--- src/rtl/mem_sram_ctrl_pkg.sv ---
// Shared types and constants for the data-memory SRAM controller.
// Optional address range check enabled by defining SRAM_ADDR_CHECK_EN.
package mem_sram_ctrl_pkg;

   localparam logic [31:0] BASE_ADDR_DEF = 32'd1024;
   localparam int SRAM_AW = 17;
   localparam int SRAM_DW = 32;
   localparam int CNT_W   = 4;

   typedef enum logic [1:0] {
      IDLE,
      ACCESS,
      DONE
   } state_t;

endpackage

--- src/rtl/mem_sram_ctrl_wait.sv ---
// Access-length counter: cleared on entry, terminal count on the last
// ACCESS cycle.
module sram_wait_counter
   import mem_sram_ctrl_pkg::*;
#(
   parameter int unsigned WAIT_CYCLES = 5
) (
   input  logic clk_i,
   input  logic rst_ni,
   input  logic clr_i,
   input  logic en_i,
   output logic tc_o
);

   localparam logic [CNT_W-1:0] LAST = CNT_W'(WAIT_CYCLES - 1);

   logic [CNT_W-1:0] cnt_q, cnt_d;

   assign tc_o = (cnt_q == LAST);

   always_comb begin
      cnt_d = cnt_q;
      if (clr_i)
         cnt_d = '0;
      else if (en_i && !tc_o)
         cnt_d = cnt_q + 1'b1;
   end

   always_ff @(posedge clk_i or negedge rst_ni) begin
      if (!rst_ni)
         cnt_q <= '0;
      else
         cnt_q <= cnt_d;
   end

endmodule

--- src/rtl/mem_sram_ctrl.sv ---
// Multi-cycle SRAM controller that freezes the pipeline via ready.
// Define SRAM_ADDR_CHECK_EN to reject out-of-range addresses.
module mem_sram_ctrl
   import mem_sram_ctrl_pkg::*;
#(
   parameter int unsigned WAIT_CYCLES = 5,
   parameter logic [31:0] BASE_ADDR   = BASE_ADDR_DEF
) (
   input  logic               clk,
   input  logic               rst,
   input  logic               wr_en,
   input  logic               rd_en,
   input  logic [31:0]        address,
   input  logic [31:0]        write_data,
   output logic [31:0]        read_data,
   output logic               ready,
   output logic [SRAM_AW-1:0] sram_addr,
   output logic               sram_we_n,
   output logic [SRAM_DW-1:0] sram_dq_out,
   output logic               sram_dq_oe,
   input  logic [SRAM_DW-1:0] sram_dq_in,
   output logic               addr_err
);

   state_t             state_q, state_d;
   logic               wr_q, wr_d;
   logic [SRAM_AW-1:0] addr_q, addr_d;
   logic [SRAM_DW-1:0] wdata_q, wdata_d;
   logic [SRAM_DW-1:0] rdata_q, rdata_d;
   logic [31:0]        offset;
   logic               req, bad, tc, cnt_clr, cnt_en;
   logic               unused_ok;

   assign offset    = address - BASE_ADDR;
   assign req       = wr_en | rd_en;
   assign unused_ok = ^{offset[1:0], offset[31:SRAM_AW+2]};

`ifdef SRAM_ADDR_CHECK_EN
   logic err_q, err_d;

   assign bad   = (address < BASE_ADDR) || (offset[31:19] != '0);
   assign err_d = (state_q == IDLE) && req && bad;

   always_ff @(posedge clk or negedge rst) begin
      if (!rst)
         err_q <= 1'b0;
      else
         err_q <= err_d;
   end

   assign addr_err = err_q;
`else
   assign bad      = 1'b0;
   assign addr_err = 1'b0;
`endif

   sram_wait_counter #(
      .WAIT_CYCLES(WAIT_CYCLES)
   ) u_wait (
      .clk_i (clk),
      .rst_ni(rst),
      .clr_i (cnt_clr),
      .en_i  (cnt_en),
      .tc_o  (tc)
   );

   always_comb begin
      state_d     = state_q;
      wr_d        = wr_q;
      addr_d      = addr_q;
      wdata_d     = wdata_q;
      rdata_d     = rdata_q;
      cnt_clr     = 1'b0;
      cnt_en      = 1'b0;
      ready       = 1'b0;
      sram_we_n   = 1'b1;
      sram_dq_oe  = 1'b0;
      sram_dq_out = '0;
      unique case (state_q)
         IDLE: begin
            cnt_clr = 1'b1;
            ready   = !req;
            if (req) begin
               wr_d    = wr_en;
               addr_d  = offset[SRAM_AW+1:2];
               wdata_d = write_data;
               state_d = bad ? DONE : ACCESS;
            end
         end
         ACCESS: begin
            cnt_en = 1'b1;
            if (wr_q) begin
               sram_dq_oe  = 1'b1;
               sram_dq_out = wdata_q;
               // strobe rises one cycle early so data holds past WE#
               sram_we_n   = tc && (WAIT_CYCLES != 1);
            end
            if (tc) begin
               state_d = DONE;
               if (!wr_q)
                  rdata_d = sram_dq_in;
            end
         end
         DONE: begin
            ready   = 1'b1;
            state_d = IDLE;
         end
         default: state_d = IDLE;
      endcase
   end

   always_ff @(posedge clk or negedge rst) begin
      if (!rst) begin
         state_q <= IDLE;
         wr_q    <= 1'b0;
         addr_q  <= '0;
         wdata_q <= '0;
         rdata_q <= '0;
      end else begin
         state_q <= state_d;
         wr_q    <= wr_d;
         addr_q  <= addr_d;
         wdata_q <= wdata_d;
         rdata_q <= rdata_d;
      end
   end

   assign read_data = rdata_q;
   assign sram_addr = addr_q;

endmodule

--- config.mk ---
export PLATFORM = ihp-sg13g2
export DESIGN_NAME = mem_sram_ctrl
export DESIGN_NICKNAME = d
export VERILOG_FILES = /design/src/rtl/mem_sram_ctrl_pkg.sv /design/src/rtl/mem_sram_ctrl_wait.sv /design/src/rtl/mem_sram_ctrl.sv
export SDC_FILE = /design/constraint.sdc
export NUM_CORES = 1
export LEC_CHECK = 0
export BUFFER_PORTS_ARGS = -buffer_cell sg13g2_buf_2
export CAP_MARGIN = 20
export CORE_AREA = 24 24 145 148
export CTS_CLUSTER_SIZE = 7
export DETAILED_ROUTE_END_ITERATION = 7
export DIE_AREA = 0 0 169 172
export PLACE_DENSITY_LB_ADDON = 0.3
export SYNTH_ARGS = -nofsm -noshare
export SYNTH_HDL_FRONTEND = slang
export SYNTH_HIERARCHICAL = 1
export SYNTH_SLANG_ARGS = --single-unit
--- constraint.sdc ---
create_clock -name clk -period 1.6 [get_ports clk]
set_clock_uncertainty 0.15 [all_clocks]
set_input_delay 0.16 -clock clk [delete_from_list [all_inputs] [get_ports clk]]
set_output_delay 0.16 -clock clk [all_outputs]
set_load 0.005 [all_outputs]
==> results.md, run 1 <==
- From bottom edge to top edge, the die measures ~170 um.
- The number of hold violations in the final report came to 0.
- The detailed placement HPWL is 12100 um.
- The synthesized area is 0.00688 sq mm.
- The leftover overflow at the end of global routing is 0.
- The flip-flop and latch count after synthesis is 88.
- The area share of and/or/nand/nor cells after synthesis is 9.20%.
- The number of cells produced by synthesis is around 280.
- The detailed router finished its first iteration with 126 violations.
- The final-layout fill cell count is slightly above 600.
- Using the TritonRoute via totals, the vias-per-cell ratio works out to 5.17.
- The power density over cell area is about 850 mW/mm^2.
- In this design, the stage delay of the slowest critical-path cell is 410 ps.
- Measured against its own limit, the worst slew margin works out to about nine tenths.
- The final sum of negative setup slack is 0 ps.
- The first-pass iteration count of the detailed router is 4.
- Data on the critical path is required at its endpoint by 1670 ps.
- The final critical path takes up a little over nine tenths of the cycle.
- The first global-routing pass estimated 24900 um of wire.
- The total area inside the core boundary comes to about 0.015 sq mm.
- Entering global routing, the biggest net connects 17 pins.
- The layout-stage area growth over the synthesis result is 51.2%.
- The clock drives between 80 and 90 sinks.
- Setup violations remaining at the end of the flow were counted as 0.
- The utilization of the core after routing is about 70%.
- At the end of routability-driven placement, the weighted congestion stood at between 0.5 and 0.6.
- Setup repair after global routing left no endpoint under its margin.
- The average wire per standard cell is around 29 um.
- The post-route DRC violation count is 0.
- The clock tree from TritonCTS is done.
- The routed wire length is around 17000 um.
- The flow ran to the end, but the final reports show violations.
- The clock latency of the later-clocked register in the worst-skew pair is 330 ps.
- The largest family of logic cells by synthesized area is multiplexers.
- Once the floorplan was initialized, standard cells occupied a little under half of the core.
- Max-cap violations in this run came to 0.
- The detailed router put a total of ~10000 um of wire on Metal2.
- The floorplan has 32 rows.
- The detailed router used layers up to and including Metal4.
- The net count reported at finish is approximately 680.
- During I/O placement, the number of pins put on the boundary was roughly 190.
- In this run the worst path has a maximum fanout of 5.
- During placement, the flow inserted port buffers numbering between 150 and 200.
- In this design, the critical path's most frequently occurring cell is sg13g2_dlygate4sd3_1.
- The final critical-path required period is around 1500 ps.
- Averaged over all synthesized cells, the footprint is about 25 sq um.
- The via count of the first global-routing pass is between 3k and 4k.
- The die covers between 0.02 and 0.03 sq mm.
- The chip width is between 150 and 200 um.
- The synthesized netlist devotes around 1.9% of its cell area to compound gates.
- STA classifies the critical path endpoint as a register.
- The total inserted antenna cells is 0.
- Data arrives at the worst endpoint at between 1500 and 2000 ps.
- For this run, the top clock speed supported by timing is around 650 MHz.
- The post-synthesis share of cell area spent on xor and xnor gates is under 10%.
- The critical path goes through dlygate4sd3_1, buf_2, o21ai_1, dlygate4sd3_1, a22oi_1, dlygate4sd3_1.
- The checks that failed: fanout limit.
- The flow inserted 0 tap cells.
- The fraction of final layout cells sized beyond drive strength 1 is 34.8%.
- The portion of netlist area occupied by mux cells is around a fifth.
- The number of routed nets with antenna violations is 0.
- In the global route stage, overall resource usage came out at ~7.9%.
- The initial antenna violation count is 0.
- Of the synthesized area, sequential elements account for 62.7%.
- Of all cell types, the one taking the most synthesized area is sg13g2_dfrbpq_1.
- The Metal4 routed wirelength is 152 um.
- The area fraction of the dominant cell type after synthesis is between 60% and 70%.
- For the pin with the worst max-slew slack, the measured transition is 237 ps.
- Power comes to 8.83 mW.
- The count of pins over their slew limit is 0.
- Ranked by total cell area, the synthesized netlist is headed by sg13g2_dfrbpq_1 63%, sg13g2_mux2_1 18%, sg13g2_and2_1 4.5%.
- After synthesis, the netlist uses 26 different library cells.
- The routed design uses between 6000 and 7000 um of Metal3 wire.
- The number of max-fanout violations in the final report is 1.
- The maximum clock insertion buffer count is 2.
- The number of clock buffers inserted by TritonCTS is 17.
- Final hold analysis gives a worst-case slack of between 80 and 90 ps.
- Across the VDD grid, the largest voltage drop is between 15 and 20 mV.
- The path class of the tightest hold or removal check is input pin to register.
- CTS placed an instance of sg13g2_buf_4 at the clock tree root.
- The start-to-end type of the worst setup path is input pin to register.
- The Yosys step of the flow raised 4 warnings.
- The slowest stage cell on the critical path is sg13g2_dlygate4sd3_1.
- When the netlist entered floorplanning its net count stood at around 380.
- The routed layout has 3033 vias.
- The H-tree level count is 4.
- The clock transition at the registers of the reported paths is 40 ps.
- Summed over all cells, the static leakage comes to 371 nW.
- STA classifies the critical path startpoint as an input pin.
## state kept, by name, indices dropped and copies added (netlist names)
| register | cells |
|---|---|
| u_wait/cnt_q | 4 |
| read_data | 32 |
| wr_q | 1 |
| state_q | 2 |
| wdata_q | 32 |
| sram_addr | 17 |
## layout make-up
type	instances	area (sq um)	share of cell area (%)
clock inverter	8	43.5	0.418
tie	1	7.26	0.0697
sequential	88	4310	41.4
inverter	3	16.3	0.157
clock buffer	17	392	3.77
timing repair buffer	303	3410	32.8
multi-input combinational	167	2230	21.4
## worst paths after layout
check,start,endpoint,slack (ps),cells after the start
setup / recovery,address[10],sram_addr[10],50,6
max in group asynchronous,rst,read_data[12],500,4
hold reg to reg,sram_addr[9],sram_addr[9],140,2
hold / removal,rd_en,state_q[0],90,4
setup reg to reg,state_q[1],sram_addr[10],110,6
min in group asynchronous,rst,read_data[23],280,2
## synth_stat cells
master            n
sg13g2_dfrbpq_1  88
sg13g2_buf_16     3
sg13g2_inv_1      3
sg13g2_nand2_1   12
sg13g2_nor2_1     8
sg13g2_xnor2_1    4
sg13g2_a22oi_1    2
sg13g2_nand3b_1   1
sg13g2_buf_8      5
sg13g2_nand3_1    1
sg13g2_nor2b_2    2
sg13g2_mux2_1    70
sg13g2_buf_1      3
sg13g2_buf_4      1
sg13g2_and2_1    34
sg13g2_xor2_1     6
sg13g2_nor2b_1    4
sg13g2_nand4_1    1
sg13g2_nor4_2     1
sg13g2_tielo      1
sg13g2_o21ai_1   11
sg13g2_nor3_1     3
sg13g2_a21oi_1    1
sg13g2_buf_2      4
sg13g2_nand2b_1   4
sg13g2_mux2_2     2
## cell usage in the layout (no fill, tap or decap), drive strengths merged
| cell | Yosys | layout |
|---|---|---|
| a21oi | 1 | 1 |
| a22oi | 2 | 2 |
| and2 | 34 | 34 |
| buf | 16 | 229 |
| dfrbpq | 88 | 88 |
| dlygate4sd3 | 0 | 91 |
| inv | 3 | 11 |
| mux2 | 72 | 72 |
| nand2 | 12 | 12 |
| nand2b | 4 | 4 |
| nand3 | 1 | 1 |
| nand3b | 1 | 1 |
| nand4 | 1 | 1 |
| nor2 | 8 | 8 |
| nor2b | 6 | 6 |
| nor3 | 3 | 3 |
| nor4 | 1 | 1 |
| o21ai | 11 | 11 |
| tielo | 1 | 1 |
| xnor2 | 4 | 4 |
| xor2 | 6 | 6 |
## where the power goes
group / total, mW / internal (mW) / switching, mW
logic: 2.69 / 1.67 / 1.02
registers: 4.83 / 4.46 / 0.369
clock network: 1.31 / 0.769 / 0.544
## worst max-delay path: cells and delay by family
family	cells	cell delay, ps
buffers and inverters	4	1280
AOI/OAI and AO/OA	2	180
## metrics by stage
step           cells  setup WS (ps)  area, sq um
2_1_floorplan    275            370         6880
4_1_cts          586           74.8        10400
5_1_grt          587           3.88        10400
3_3_place_gp     467            195         8430
3_5_place_dp     467            153         8430
6_report         587           53.5        10400
## metal layers
layer   vias up  global-route usage (%)
Metal2     1374                    21.3
Metal1     1623                       -
Metal5        -                       0
Metal3       36                    11.6
Metal4        0                       0
## cell families (layout without fill, tap and decap cells)
logic type,after synthesis,in the layout
and+or+nand+nor,71,71
xor gates and xnor gates,10,10
DFF,88,88
muxes,72,72
other,1,1
AOI/OAI and AO/OA,14,14
buffers and inverters,19,331
## repair_timing
action / in CTS / in global routing
pin swaps: 1 / 1
hold buffers: 91 / 0
setup endpoints to repair: 26 / 4
gates resized for setup: 2 / 2
endpoints found under the hold margin: 87 / 0
setup buffers: 3 / 1
cloned: 0 / 0
Power figures use the tool's default switching activity.
==> run 2: changes to the inputs <==
--- a/config.mk
+++ b/config.mk
@@ -5,12 +5,13 @@
 export SDC_FILE = /design/constraint.sdc
 export NUM_CORES = 1
 export LEC_CHECK = 0
+export ABC_AREA = 1
 export BUFFER_PORTS_ARGS = -buffer_cell sg13g2_buf_2
 export CAP_MARGIN = 20
-export CORE_AREA = 24 24 145 148
+export CORE_AREA = 24 24 144 147
 export CTS_CLUSTER_SIZE = 7
 export DETAILED_ROUTE_END_ITERATION = 7
-export DIE_AREA = 0 0 169 172
+export DIE_AREA = 0 0 168 171
 export PLACE_DENSITY_LB_ADDON = 0.3
 export SYNTH_ARGS = -nofsm -noshare
 export SYNTH_HDL_FRONTEND = slang
==> run 2 against run 1 <==
  * The run still ends with fanout limit unresolved
  * Wire length increased by 2.3%
  * Critical endpoint is now sram_dq_out[30]
  * Sequential power about the same
  * Non-clock buffer count decreased by 6
  * Critical path depth increased by 2
  * Flip-flop and latch count unchanged
  * Clock power about the same
  * Core utilization increased by 1.9 points
  * Die area decreased by 1.2%
==> results.md, run 2 <==
- The run finished, with violations left.
- The final reports fail on fanout limit.
- The clock transition at the registers of the reported paths is about 30 ps.
- The net switching fraction of the power is between 20% and 30%.
- Entering global routing, the biggest net connects 17 pins.
- After synthesis, the cell types taking the most area are sg13g2_dfrbpq_1 64%, sg13g2_mux2_1 19%, sg13g2_nor2b_1 4.6%.
- The maximum clock frequency is roughly 700 MHz.
- The number of clock sinks seen by CTS is just under 90.
- The die is 171 um tall.
- The maximum clock insertion buffer count is 2.
- The first global-routing pass estimated ~26000 um of wire.
- The highest fanout seen on the critical path is 8.
- The clock network is responsible for between 15 and 20% of the overall power.
- The largest voltage drop on the vdd net is approximately 9.6 mV.
- The total power after layout is approximately 8.7 mW.
- The min-delay analysis places its worst path in the category register to register.
- Counting the buffers created by CTS gives 17.
- After synthesis, the most frequently instantiated cells are 88 x sg13g2_dfrbpq_1, 72 x sg13g2_mux2_1, 34 x sg13g2_nor2b_1.
- In the layout the commonest cells are 174 x sg13g2_buf_2, 88 x sg13g2_dfrbpq_1, 84 x sg13g2_dlygate4sd3_1.
- Data on the critical path is required at its endpoint by approximately 1300 ps.
- The number of routed nets with antenna violations is 0.
- The endpoint of the worst-slack reg-to-reg timing path is read_data[1].
- The final period utilization is between 90% and 100%.
- Power spread over the standard cell area amounts to between 800 and 900 mW/mm^2.
- The number of cells produced by synthesis is approximately 280.
- The arrival time of the worst setup path is between 1000 and 1500 ps.
- The start-to-end type of the worst setup path is register to output port.
- The count of max-cap constraint violations is 0.
- The floorplan has 31 rows.
- The initial DRC count is between 100 and 150.
- The max-slew headroom at the worst pin is between 90% and 100%.
- The region available for standard cell placement spans between 0.01 and 0.015 sq mm.
- Pin placement for this block handled 185 I/O pins.
- The global routing Metal4 resource utilization is 0%.
- The number of hold violations in the final report is 0.
- The clock tree from TritonCTS is done.
- The die covers about 0.029 sq mm.
- Global routing consumed, on the Metal2 layer, a little over a fifth of the routing resources.
- Once the floorplan was initialized, standard cells occupied approximately half of the core.
- Compared with the post-synthesis result, the final layout area differs by 51.9%.
- The worst register-to-register path begins at u_wait/cnt_q[0].
- In this run the tool buffered the top-level ports with between 150 and 200 buffer cells.
- STA classifies the critical path startpoint as a register.
- The reg2reg setup slack is about 200 ps.
- Global routing used under 10% of the available tracks.
- The worst hold margin is 144 ps.
- Across all layers, the routed design uses 3085 vias.
- In the routed layout, each cell is associated on average with a via count of ~5.2.
- The area fraction of the dominant cell type after synthesis is around 64%.
- The routed wire length is 17500 um.
- The via count of the first global-routing pass is roughly 3.3k.
- Setup total negative slack on the finished layout was measured at 0 ps.
- The most common cell after layout, fill and taps aside is sg13g2_buf_2.
- The final-layout fill cell count is just under 600.
- The clock latency of the later-clocked register in the worst-skew pair is between 300 and 400 ps.
- The number of endpoints failing setup at the final stage is 0.
- The pre-antenna-repair detailed-routing pass consisted of 4 iterations.
- The post-route DRC violation count is 0.
- Global routing finished with a remaining overflow of 0.
- The final critical-path required period is approximately 1500 ps.
- The die is 168 um wide.
- The worst min-delay path endpoint is sram_addr[10].
- In this run the most used layer during global routing was Metal2.
- The number of standard cells in the final layout excluding fillers is between 500 and 600.
- The number of max-fanout violations in the final report is 1.
- The worst hold path begins at sram_addr[10].
- The well-tap cell count is 0.
- The repair_antennas step left the layout with diodes totalling 0.
- The count of pins over their slew limit is 0.
- CTS placed an instance of sg13g2_buf_4 at the clock tree root.
- The power share of the combinational group is a little under 30%.
- Summed over all nets, the switching power comes to about 1.9 mW.
- The number of synthesis warnings is 4.
- The number of unique standard cell types used by synthesis is 28.
- Of the cells placed in the final design, the portion with a size suffix greater than 1 is approximately a third.
- Sequential cells were found to cover approximately 64% of the synthesized design area.
- Setup repair after global routing left no endpoint under its margin.
- The net count after synthesis is roughly 380.
- The depth of the worst register-to-register path is 7.
- The congestion estimate from routability-driven global placement came to between 0.5 and 0.6.
- The leakage power is roughly 340 nW.
- The synthesized design contains approximately 90 register bits.
- The final layout contains just under 700 nets.
- sg13g2_dfrbpq_1 is the most common cell in the netlist.
- Among all flip-flop cells after synthesis, the most frequent one is sg13g2_dfrbpq_1.
- The worst setup timing slack at the placement stage is 214 ps.
- The worst hold path passes through 2 cells.
- The detailed placement HPWL is approximately 12000 um.
- Sequential cells account for 55.3% of the total power.
- At the pin with the least slew margin, the transition time is around 230 ps.
- The number of placed cells counting well taps is about 480.
- The H-tree level count is 4.
- The cell area that synthesis handed to floorplanning was between 0.006 and 0.007 sq mm.
- The endpoint class of the critical path is an output port.
- The average wire per standard cell is 29.7 um.
- The initial antenna violation count is 0.
- The internal portion of total power is 6.84 mW.
- The cell accounting for the most synthesized area is sg13g2_dfrbpq_1.
- The worst path meets setup with approximately 130 ps of slack.
- The Metal3 global-route usage is roughly an eighth.
- The mean post-synth cell area is roughly 24 sq um.
run 2: cell types whose count changed in the layout (fill, tap and decap cells not counted), sizes merged, moves of 3 or more:
cell,previous run,this run
and2,34,0
inv,11,21
nand3,1,4
a21oi,1,9
nand2,12,17
nor2b,6,36
dlygate4sd3,91,84
xor2,6,2
o21ai,11,7
run 2: worst max path at each step:
| stage | depth (start not counted) | from | endpoint | slack [ps] |
|---|---|---|---|---|
| floorplan | 7 | u_wait/cnt_q[0] | read_data[10] | 390 |
| global placement | 7 | u_wait/cnt_q[0] | read_data[3] | 240 |
| detailed placement | 7 | u_wait/cnt_q[0] | read_data[3] | 210 |
| CTS | 8 | state_q[1] | sram_dq_out[19] | 10 |
| global route | 8 | state_q[1] | sram_dq_out[30] | 40 |
| finish | 8 | state_q[1] | sram_dq_out[30] | 130 |
run 2: logic make-up after synthesis:
logic type,after synthesis,synth area share (%)
other,1,0.107
AO/OA/AOI/OAI,18,2.52
buffers and inverters,27,3.94
flip-flops,88,63.7
multiplexers,72,19.3
XOR/XNOR,4,0.858
AND/OR/NAND/NOR,72,9.52
run 2: power groups by stage:
stage / Clock, mW / Combinational [mW] / Sequential [mW]
finish: 1.32 / 2.59 / 4.84
global route: 1.42 / 2.82 / 4.93
CTS: 1.34 / 2.56 / 4.82
detailed placement: 0 / 2.42 / 4.84
global placement: 0 / 2.38 / 4.81
floorplan: 0 / 1.33 / 4.77
run 2: layout make-up:
type	count	area (sq um)	share of cell area, %
inverters	13	78.0	0.759
clock inverters	8	43.5	0.424
flip-flops and latches	88	4310	42.0
tie cells	1	7.26	0.0706
multi-input cells	166	2190	21.3
clock buffers	17	392	3.81
repair buffers	297	3260	31.7
run 2: metrics by stage:
stage               instance area, sq um  util, %
finish                             10300     73.1
global route                       10300     73.1
CTS                                10200     72.8
detailed placement                  8410     59.8
global placement                    8410     59.8
floorplan                           6760        -
run 2: what timing repair did:
item                                    4_1_cts  5_1_grt
resized for setup                             1        2
setup buffers                                 0        6
hold buffers                                 85        0
hold endpoints to repair                     85        0
pin swaps                                     0        4
endpoints found under the setup margin       21       31
cloned                                        0        0
run 2: worst max-delay path: stages (launching register included):
cell             delay [ps]
sg13g2_dfrbpq_1         180
sg13g2_inv_1             50
sg13g2_nand2_2           70
sg13g2_inv_2             70
sg13g2_nand2_2           60
sg13g2_buf_4             90
sg13g2_buf_1            140
sg13g2_nor2b_1           90
sg13g2_buf_2            100
run 2: per-layer routing:
layer	routed length, um	vias up
Metal5	0	-
Metal4	134	0
Metal3	7560	37
Metal2	9800	1418
Metal1	-	1630
